[src/rtl/byte_serializer_pkg.sv]
// Shared types and constants for the word-to-byte serializer.
package byte_serializer_pkg;

  localparam int BYTE_W         = 8;
  localparam int BYTES_PER_WORD = 4;
  localparam int IDX_W          = 2;
  localparam int WORD_W         = BYTE_W * BYTES_PER_WORD;

  typedef enum logic {
    ST_IDLE = 1'b0,
    ST_SEND = 1'b1
  } state_t;

  // Hold-register layout: byte 0 (first emitted) sits in the top lane.
  function automatic logic [WORD_W-1:0] pack_word(
    input logic [BYTE_W-1:0] b1,
    input logic [BYTE_W-1:0] b2,
    input logic [BYTE_W-1:0] b3,
    input logic [BYTE_W-1:0] b4,
    input logic              lsb_first
  );
    return lsb_first ? {b4, b3, b2, b1} : {b1, b2, b3, b4};
  endfunction

endpackage

[src/rtl/byte_serializer_if.sv]
// Input word handshake and output byte stream of the serializer.
interface byte_serializer_if #(
  parameter int CNT_W = 16
);
  import byte_serializer_pkg::*;

  logic              in_valid;
  logic              in_ready;
  logic [BYTE_W-1:0] B1;
  logic [BYTE_W-1:0] B2;
  logic [BYTE_W-1:0] B3;
  logic [BYTE_W-1:0] B4;
  logic [BYTE_W-1:0] out_data;
  logic              out_valid;
  logic              out_ready;
  logic              out_last;
  logic [CNT_W-1:0]  word_cnt;

  modport slave (
    input  in_valid, B1, B2, B3, B4, out_ready,
    output in_ready, out_data, out_valid, out_last, word_cnt
  );

  modport master (
    output in_valid, B1, B2, B3, B4, out_ready,
    input  in_ready, out_data, out_valid, out_last, word_cnt
  );

endinterface

[src/rtl/byte_serializer_byte_mux.sv]
// 4:1 byte select out of the hold register, lane 0 in the top byte.
module byte_serializer_byte_mux
  import byte_serializer_pkg::*;
(
  input  logic [WORD_W-1:0] word,
  input  logic [IDX_W-1:0]  sel,
  output logic [BYTE_W-1:0] data
);

  always_comb begin
    data = '0;
    case (sel)
      2'd0: data = word[31:24];
      2'd1: data = word[23:16];
      2'd2: data = word[15:8];
      2'd3: data = word[7:0];
      default: data = '0;
    endcase
  end

endmodule

[src/rtl/byte_serializer.sv]
// Captures one 4-byte word and emits it one byte per cycle with end-of-word marker.
//   state   | meaning
//   ST_IDLE | no word held, ready for a new one
//   ST_SEND | presenting hold byte[idx]; last handoff may chain the next word
module byte_serializer
  import byte_serializer_pkg::*;
#(
  parameter bit LSB_FIRST = 1'b0,
  parameter int CNT_W     = 16
) (
  input logic clk,
  input logic rst_n,
  byte_serializer_if.slave bus
);

  state_t            state_q, state_d;
  logic [IDX_W-1:0]  idx_q, idx_d;
  logic [WORD_W-1:0] hold_q, hold_d;
  logic [CNT_W-1:0]  cnt_q, cnt_d;
  logic [BYTE_W-1:0] mux_byte;
  logic              is_last;
  logic              accept;
  logic              handoff;
  logic              ready;

  always_ff @(posedge clk) begin
    if (!rst_n) begin
      state_q <= ST_IDLE;
      idx_q   <= '0;
      hold_q  <= '0;
      cnt_q   <= '0;
    end else begin
      state_q <= state_d;
      idx_q   <= idx_d;
      hold_q  <= hold_d;
      cnt_q   <= cnt_d;
    end
  end

  always_comb begin
    state_d = state_q;
    idx_d   = idx_q;
    hold_d  = hold_q;
    cnt_d   = cnt_q;
    is_last = (idx_q == IDX_W'(BYTES_PER_WORD - 1));
    handoff = (state_q == ST_SEND) && bus.out_ready;
    // Ready only when the current word is guaranteed to leave this edge.
    ready   = (state_q == ST_IDLE) || (is_last && bus.out_ready);
    accept  = bus.in_valid && ready;
    case (state_q)
      ST_IDLE: begin
        if (accept) begin
          state_d = ST_SEND;
          idx_d   = '0;
          hold_d  = pack_word(bus.B1, bus.B2, bus.B3, bus.B4, LSB_FIRST);
        end
      end
      ST_SEND: begin
        if (handoff) begin
          if (!is_last) begin
            idx_d = idx_q + IDX_W'(1);
          end else begin
            cnt_d = cnt_q + CNT_W'(1);
            if (accept) begin
              idx_d  = '0;
              hold_d = pack_word(bus.B1, bus.B2, bus.B3, bus.B4, LSB_FIRST);
            end else begin
              state_d = ST_IDLE;
            end
          end
        end
      end
      default: state_d = ST_IDLE;
    endcase
  end

  byte_serializer_byte_mux u_byte_mux (
    .word (hold_q),
    .sel  (idx_q),
    .data (mux_byte)
  );

  assign bus.in_ready  = ready;
  assign bus.out_valid = (state_q == ST_SEND);
  assign bus.out_data  = (state_q == ST_SEND) ? mux_byte : '0;
  assign bus.out_last  = (state_q == ST_SEND) && is_last;
  assign bus.word_cnt  = cnt_q;

endmodule

[src/flat_wrapper.sv]
// flat-port wrapper written by rule: the top's interface ports become plain ports
module byte_serializer_flat import byte_serializer_pkg::*;
#(
  parameter bit LSB_FIRST = 1'b0,
  parameter int CNT_W     = 16
)
  (clk, rst_n, bus_in_valid, bus_B1, bus_B2, bus_B3, bus_B4, bus_out_ready, bus_in_ready, bus_out_data, bus_out_valid, bus_out_last, bus_word_cnt);
  byte_serializer_if #(.CNT_W(CNT_W)) bus_i ();
  input logic clk;
  input logic rst_n;
  input wire logic [$bits(bus_i.in_valid)-1:0] bus_in_valid;
  input wire logic [$bits(bus_i.B1)-1:0] bus_B1;
  input wire logic [$bits(bus_i.B2)-1:0] bus_B2;
  input wire logic [$bits(bus_i.B3)-1:0] bus_B3;
  input wire logic [$bits(bus_i.B4)-1:0] bus_B4;
  input wire logic [$bits(bus_i.out_ready)-1:0] bus_out_ready;
  output wire logic [$bits(bus_i.in_ready)-1:0] bus_in_ready;
  output wire logic [$bits(bus_i.out_data)-1:0] bus_out_data;
  output wire logic [$bits(bus_i.out_valid)-1:0] bus_out_valid;
  output wire logic [$bits(bus_i.out_last)-1:0] bus_out_last;
  output wire logic [$bits(bus_i.word_cnt)-1:0] bus_word_cnt;
  assign bus_i.in_valid = bus_in_valid;
  assign bus_i.B1 = bus_B1;
  assign bus_i.B2 = bus_B2;
  assign bus_i.B3 = bus_B3;
  assign bus_i.B4 = bus_B4;
  assign bus_i.out_ready = bus_out_ready;
  assign bus_in_ready = bus_i.in_ready;
  assign bus_out_data = bus_i.out_data;
  assign bus_out_valid = bus_i.out_valid;
  assign bus_out_last = bus_i.out_last;
  assign bus_word_cnt = bus_i.word_cnt;
  byte_serializer #(.LSB_FIRST(LSB_FIRST), .CNT_W(CNT_W)) u_core (.clk(clk), .rst_n(rst_n), .bus(bus_i));
endmodule
[config.mk]
export PLATFORM = ihp-sg13g2
export DESIGN_NAME = byte_serializer_flat
export DESIGN_NICKNAME = d
export VERILOG_FILES = /design/src/rtl/byte_serializer_pkg.sv /design/src/rtl/byte_serializer_if.sv /design/src/rtl/byte_serializer_byte_mux.sv /design/src/rtl/byte_serializer.sv /design/src/flat_wrapper.sv
export SDC_FILE = /design/constraint.sdc
export NUM_CORES = 1
export LEC_CHECK = 0
export ABC_AREA = 1
export BUFFER_PORTS_ARGS = -buffer_cell sg13g2_buf_2
export CORE_ASPECT_RATIO = 1.1
export CORE_MARGIN = 20
export CORE_UTILIZATION = 26
export DETAILED_ROUTE_END_ITERATION = 8
export HOLD_SLACK_MARGIN = 0.05
export PLACE_DENSITY_LB_ADDON = 0.25
export SLEW_MARGIN = 20
export SYNTH_ARGS = -nofsm -noshare
export SYNTH_HDL_FRONTEND = slang
export SYNTH_SLANG_ARGS = --single-unit
[constraint.sdc]
create_clock -name clk -period 1.5 [get_ports clk]
set_input_delay 0.075 -clock clk [delete_from_list [all_inputs] [get_ports clk]]
set_output_delay 0.075 -clock clk [all_outputs]
set_load 0.02 [all_outputs]
==> results of run 1 <==
layer usage:
metal / up-vias / GRT usage / wire [um]
Metal5: - / 0 / 0
Metal4: 0 / 0 / 68
Metal3: 8 / 0.0762 / 4260
Metal2: 906 / 0.111 / 5090
Metal1: 1269 / - / -
report_power, final:
| part | internal, mW | switching, mW |
|---|---|---|
| clock network | 0.232 | 0.305 |
| registers | 1.91 | 0.0229 |
| logic | 0.119 | 0.124 |
| total | 2.26 | 0.452 |
final cells by class:
class                           instances  area share
Sequential cell                        51       0.409
Multi-Input combinational cell        162       0.244
Tie cell                               51      0.0604
Timing Repair Buffer                  123       0.214
Inverter                               53      0.0471
Clock inverter                          5     0.00444
Clock buffer                            9      0.0213
stage by stage:
| stage | hold slack (ps) | total power, mW | utilization | instances |
|---|---|---|---|---|
| 5_1_grt | 55.3 | 2.83 | 0.377 | 454 |
| 2_1_floorplan | 183 | 2.06 | - | 329 |
| 3_3_place_gp | 257 | 2.15 | 0.333 | 405 |
| 4_1_cts | 51.0 | 2.74 | 0.373 | 449 |
| 3_5_place_dp | 259 | 2.15 | 0.333 | 405 |
| 6_report | 62.2 | 2.72 | 0.377 | 454 |
Yosys cell counts, drive strengths merged:
cell    count
a21oi      44
and3        1
o21ai      32
dfrbpq     51
tiehi       1
nand4       3
nor3       20
a21o        1
nor2b       4
nor2       24
and2        1
a22oi      16
nand3       4
nor4        1
inv        53
buf        12
nand2      11
repair_timing:
item                       in CTS  in global routing
setup endpoints to repair       0                  8
resized for setup               0                  9
setup buffers                   0                  4
hold buffers                   30                  1
hold endpoints to repair       29                  1
worst max-delay path: stages (launching register included):
cell	delay [ps]
dfrbpq_2	210
nand2_2	70
nor3_2	90
nand4_1	180
nor3_2	130
nand3_1	130
nor3_2	190
nand3_1	140
nand2_1	50
nand2_1	50
nor2b_1	50
registers in the layout (all words and copies together) (netlist names):
signal	cells
u_core.bus.out_valid	1
u_core.idx_q	2
u_core.hold_q	32
u_core.bus.word_cnt	16
kinds of logic (layout without fill, tap and decap cells):
group / after synthesis / count (layout) / share of synthesized area
other: 1 / 51 / 0.00166
and+or+nand+nor: 69 / 69 / 0.138
AOI/OAI and AO/OA: 93 / 93 / 0.201
DFF: 51 / 51 / 0.573
buffers and inverters: 65 / 190 / 0.0862
worst paths after layout:
path | slack (ps) | end | cells after the start | startpoint
setup / recovery | 110 | u_core.bus.word_cnt[15] | 10 | u_core.bus.word_cnt[1]
hold / removal | 60 | u_core.hold_q[23] | 3 | bus_B2[7]
setup reg to reg | 110 | u_core.bus.word_cnt[15] | 10 | u_core.bus.word_cnt[1]
hold reg to reg | 290 | u_core.hold_q[15] | 2 | u_core.hold_q[15]
==> reports/qor.txt, run 1 <==
status: completed
Rows: 35
nature of the critical path startpoint: flip-flop
count of pins over their slew limit: 0
Distinct cells, synth: 20
clock tree buffer depth: 2
CTS Sinks: 51
YS warnings: 1
Initial Util: 0.268
first-pass GRT wire length: 14600 um
clk_skew: 3.84 ps
Placed Area: 5410 um^2
Avg Synthesized Cell Area: 15.6 um^2
Setup Total Neg Slack: 0 ps
Post-Syn Instances: 279
Worst slew margin: 0.918
I/O pins: 63
Final period util: 0.929
via count: 2183
commonest cells after routing, fill and taps aside: buf_2, inv_1, tiehi
max-cap check violation count: 0
Die Span Y: 176 um
Leakage: 653 nW
GRT Util Overall: 0.0458
pins over their fanout limit: 0
Reg clk slew, reported paths: 50 ps
Multi-input gate area: 1490 um^2
CP required: 1620 ps
nets: 487
drt total wl: 9420 um
worst slew pin tran: 206 ps
Synth Register Bits: 51
CTS buffer count: 9
H-Tree Depth: 3
Setup WS post-layout: 107 ps
post-layout min period: 1390 ps
Area Overhead vs Synth: 40.5%
# Taps: 0
Max Fanout on Critical Path: 6
Final GP Congestion: 0.521
Diodes inserted: 0
via/cell ratio: 4.81
DIE WIDTH: 163 um
core outline area: 16300 um^2
input/output buffers: 62
Setup WS pre-CTS: 68.0 ps
commonest non-fill, non-tap cell in the layout: buf_2
PwrDens: 443 nW/um^2
initial antenna violation count: 0
crit end category: flip-flop
post-route ant nets: 0
post-synth top area cell: dfrbpq_1
Initial DRC Count: 79
ranking of synthesized cells by area: dfrbpq_1, a21oi_1, o21ai_1
gr ovfl total: 0
vias in the first global route: 2376
CTS tree: built
Mapped Area: 4360 um^2
count of final hold-check violations: 0
WL per Instance: 20.8 um
design area: 6130 um^2
critical path class: flip-flop to flip-flop
share of cells above drive strength 1: 0.196
unrepaired setup endpoints after global routing: false
Clk Latency, worst-skew pair: 230 ps
Register Area: 2510 um^2
Worst EP arrival: 1510 ps
Finish-stage setup viols: 0
Fmax: 718 MHz
post-synth top area share: 0.573
Filler cells: 1090
die area: 28700 um^2
Root Driver: buf_4
maximum VDD drop: 0.00507 V
drt pass-1 iters: 4
Post-DP HPWL: 7270 um
largest net degree at the start of global routing: 9
hold crit path type: primary input to flip-flop
sequential share of the synthesized area: 0.573
drc violations: 0
No activity file was read; power rests on OpenSTA's default activity.
==> run 2, diff against run 1 <==
Settings changed: ABC_AREA 1 to 0, SETUP_SLACK_MARGIN set to 0.02.
==> reports/qor.txt, run 2 <==
status: completed
Critical Path Start: u_core.idx_q[0]
H-Tree Depth: 3 (unchanged)
routed wl Metal4: 102 um (+50%)
post-route ant nets: 0 (unchanged)
Worst EP arrival: 1270 ps (-240 ps)
RR Endpoint: u_core.hold_q[12]
first-pass GRT wire length: 15700 um (+7.4%)
design area: 6390 um^2 (+4.4%)
Clk Latency, worst-skew pair: 240 ps (about the same)
Worst slew margin: 0.883 (-0.0346)
Setup WS post-layout: 159 ps (+52.2 ps)
worst slew pin tran: 292 ps (+86.7 ps)
post-synth top area cell: dfrbpq_1
initial antenna violation count: 0 (unchanged)
nets: 473 (-2.9%)
commonest cells in the netlist: dfrbpq_1, a21oi_1, nand2_1
commonest non-fill, non-tap cell in the layout: buf_2
cells on worst reg2reg path: 6 (-4)
Placed Area: 5700 um^2 (+5.3%)
FF-to-FF Start: u_core.bus.out_valid
flop2flop setup slack: 300 ps (+190 ps)
Setup WS pre-CTS: 311 ps (+243 ps)
Initial Util: 0.270 (+0.00189)
nature of the critical path startpoint: flip-flop
sequential share of the synthesized area: 0.530 (-0.0427)
commonest cells after routing, fill and taps aside: buf_2, dfrbpq_1, tiehi
Reg clk slew, reported paths: 50 ps (about the same)
Distinct cells, synth: 25 (+25%)
via count: 2266 (+3.8%)
Final Total Pwr: 2.69 mW (-0.81%)
Filler cells: 1156 (+6.1%)
input/output buffers: 62 (unchanged)
WL per Instance: 22.8 um (+9.9%)
Setup Total Neg Slack: 0 ps (unchanged)
maximum VDD drop: 0.00351 V (-31%)
drt pass-1 iters: 4 (unchanged)
clock tree buffer depth: 2 (unchanged)
I/O pins: 63 (unchanged)
Final period util: 0.894 (-0.0348)
Avg Synthesized Cell Area: 17.6 um^2 (+12%)
Max Used Layer: Metal4
GRT Util Overall: 0.0464 (+0.000577)
Fmax: 746 MHz (+3.9%)
drc violations: 0 (unchanged)
wl on Metal2: 5760 um (+13%)
Area Overhead vs Synth: 35.7%
crit end category: output pin
vias in the first global route: 2424 (+2.0%)
Synth Register Bits: 51 (unchanged)
drt total wl: 10000 um (+6.5%)
Mapped Area: 4710 um^2 (+8.0%)
Metal3 WL: 4170 um (-2.2%)
count of final hold-check violations: 0 (unchanged)
DIE WIDTH: 168 um (+3.0%)
die area: 30500 um^2 (+6.1%)
Final GP Congestion: 0.495 (-4.9%)
critical path class: flip-flop to output pin
largest net degree at the start of global routing: 9 (unchanged)
ranking of synthesized cells by area: dfrbpq_1, a21oi_1, mux4_1
# Taps: 0 (unchanged)
YS warnings: 1 (unchanged)
unrepaired setup endpoints after global routing: false
count of pins over their slew limit: 0 (unchanged)
Die Span Y: 181 um (+3.0%)
Diodes inserted: 0 (unchanged)
via/cell ratio: 5.15 (+7.1%)
share of cells above drive strength 1: 0.164 (-0.0324)
post-synth top area share: 0.530 (-0.0427)
final core utilization: 0.367 (-0.0102)
pins over their fanout limit: 0 (unchanged)
core outline area: 17400 um^2 (+7.3%)
CTS buffer count: 9 (unchanged)
Finish-stage setup viols: 0 (unchanged)
Leakage: 711 nW (+8.9%)
gr ovfl total: 0 (unchanged)
Primary FF master, synth: dfrbpq_1
PwrDens: 421 nW/um^2 (-5.0%)
Initial DRC Count: 72 (-8.9%)
CP required: 1420 ps (-200 ps)
post-layout min period: 1340 ps (-52.2 ps)
Worst Setup EP: bus_out_data[3]
Post-Syn Instances: 268 (-3.9%)
most common cell in the synthesized netlist: dfrbpq_1
Rows: 36 (+2.9%)
Top reg by flops: u_core.hold_q
CTS Sinks: 51 (unchanged)
Root Driver: buf_4
max-cap check violation count: 0 (unchanged)
Post-DP HPWL: 7760 um (+6.8%)
max reg flops: 32 (unchanged)
hold crit path type: primary input to flip-flop
CTS tree: built
clk_skew: 1.98 ps (-1.86 ps)
Max Fanout on Critical Path: 8 (+2)
-- run 2: how the worst min path moves through the flow --
stage               depth (start not counted)          start           endpoint  slack [ps]
CTS                                         3  bus_out_ready    u_core.idx_q[1]          50
global route                                3  bus_out_ready    u_core.idx_q[1]          50
detailed placement                          3      bus_B2[0]  u_core.hold_q[16]         250
floorplan                                   2      bus_B4[0]   u_core.hold_q[0]         180
global placement                            3      bus_B1[6]  u_core.hold_q[30]         250
finish                                      3  bus_out_ready    u_core.idx_q[1]          70
-- run 2: report_power, final --
part	total (mW)	internal, mW	switching, mW
logic	0.249	0.141	0.108
clock network	0.536	0.231	0.305
registers	1.91	1.89	0.0173
total	2.69	2.26	0.430
-- run 2: cell type report --
type,count,area (um^2),share of cell area
clock buffers,9,131,0.0204
flip-flops and latches,51,2500,0.391
clock inverters,5,27.2,0.00426
tie cells,51,370,0.0579
multi-input cells,189,1990,0.312
inverters,10,54.4,0.00851
repair buffers,125,1320,0.206
-- run 2: cells by family after synthesis --
group / Yosys count / synth area share
mux: 9 / 0.0686
other cells: 1 / 0.00154
xor+xnor: 10 / 0.0308
compound gates: 51 / 0.0990
flops: 51 / 0.530
buf+inv: 27 / 0.0447
simple gates: 119 / 0.225
-- run 2: per-layer routing --
layer	vias to the layer above	GRT usage
Metal5	-	0
Metal4	0	0
Metal3	18	0.0675
Metal2	1004	0.125
Metal1	1244	-
-- run 2: metrics by stage --
step	hold slack [ps]	cells
2_1_floorplan	181	318
3_3_place_gp	247	393
3_5_place_dp	252	393
4_1_cts	52.6	440
5_1_grt	52.2	440
6_report	70.5	440
-- run 2: timing repair --
action	CTS	global route
gates resized for setup	0	0
endpoints found under the setup margin	0	0
hold buffers	33	0
setup buffers	0	0
endpoints found under the hold margin	33	0
-- run 2: critical path, cell delays in order, from the launching register on --
cell and delay, ps:
dfrbpq_1 210, buf_1 210, buf_1 240, mux4_1 180, and2_1 90, buf_2 100
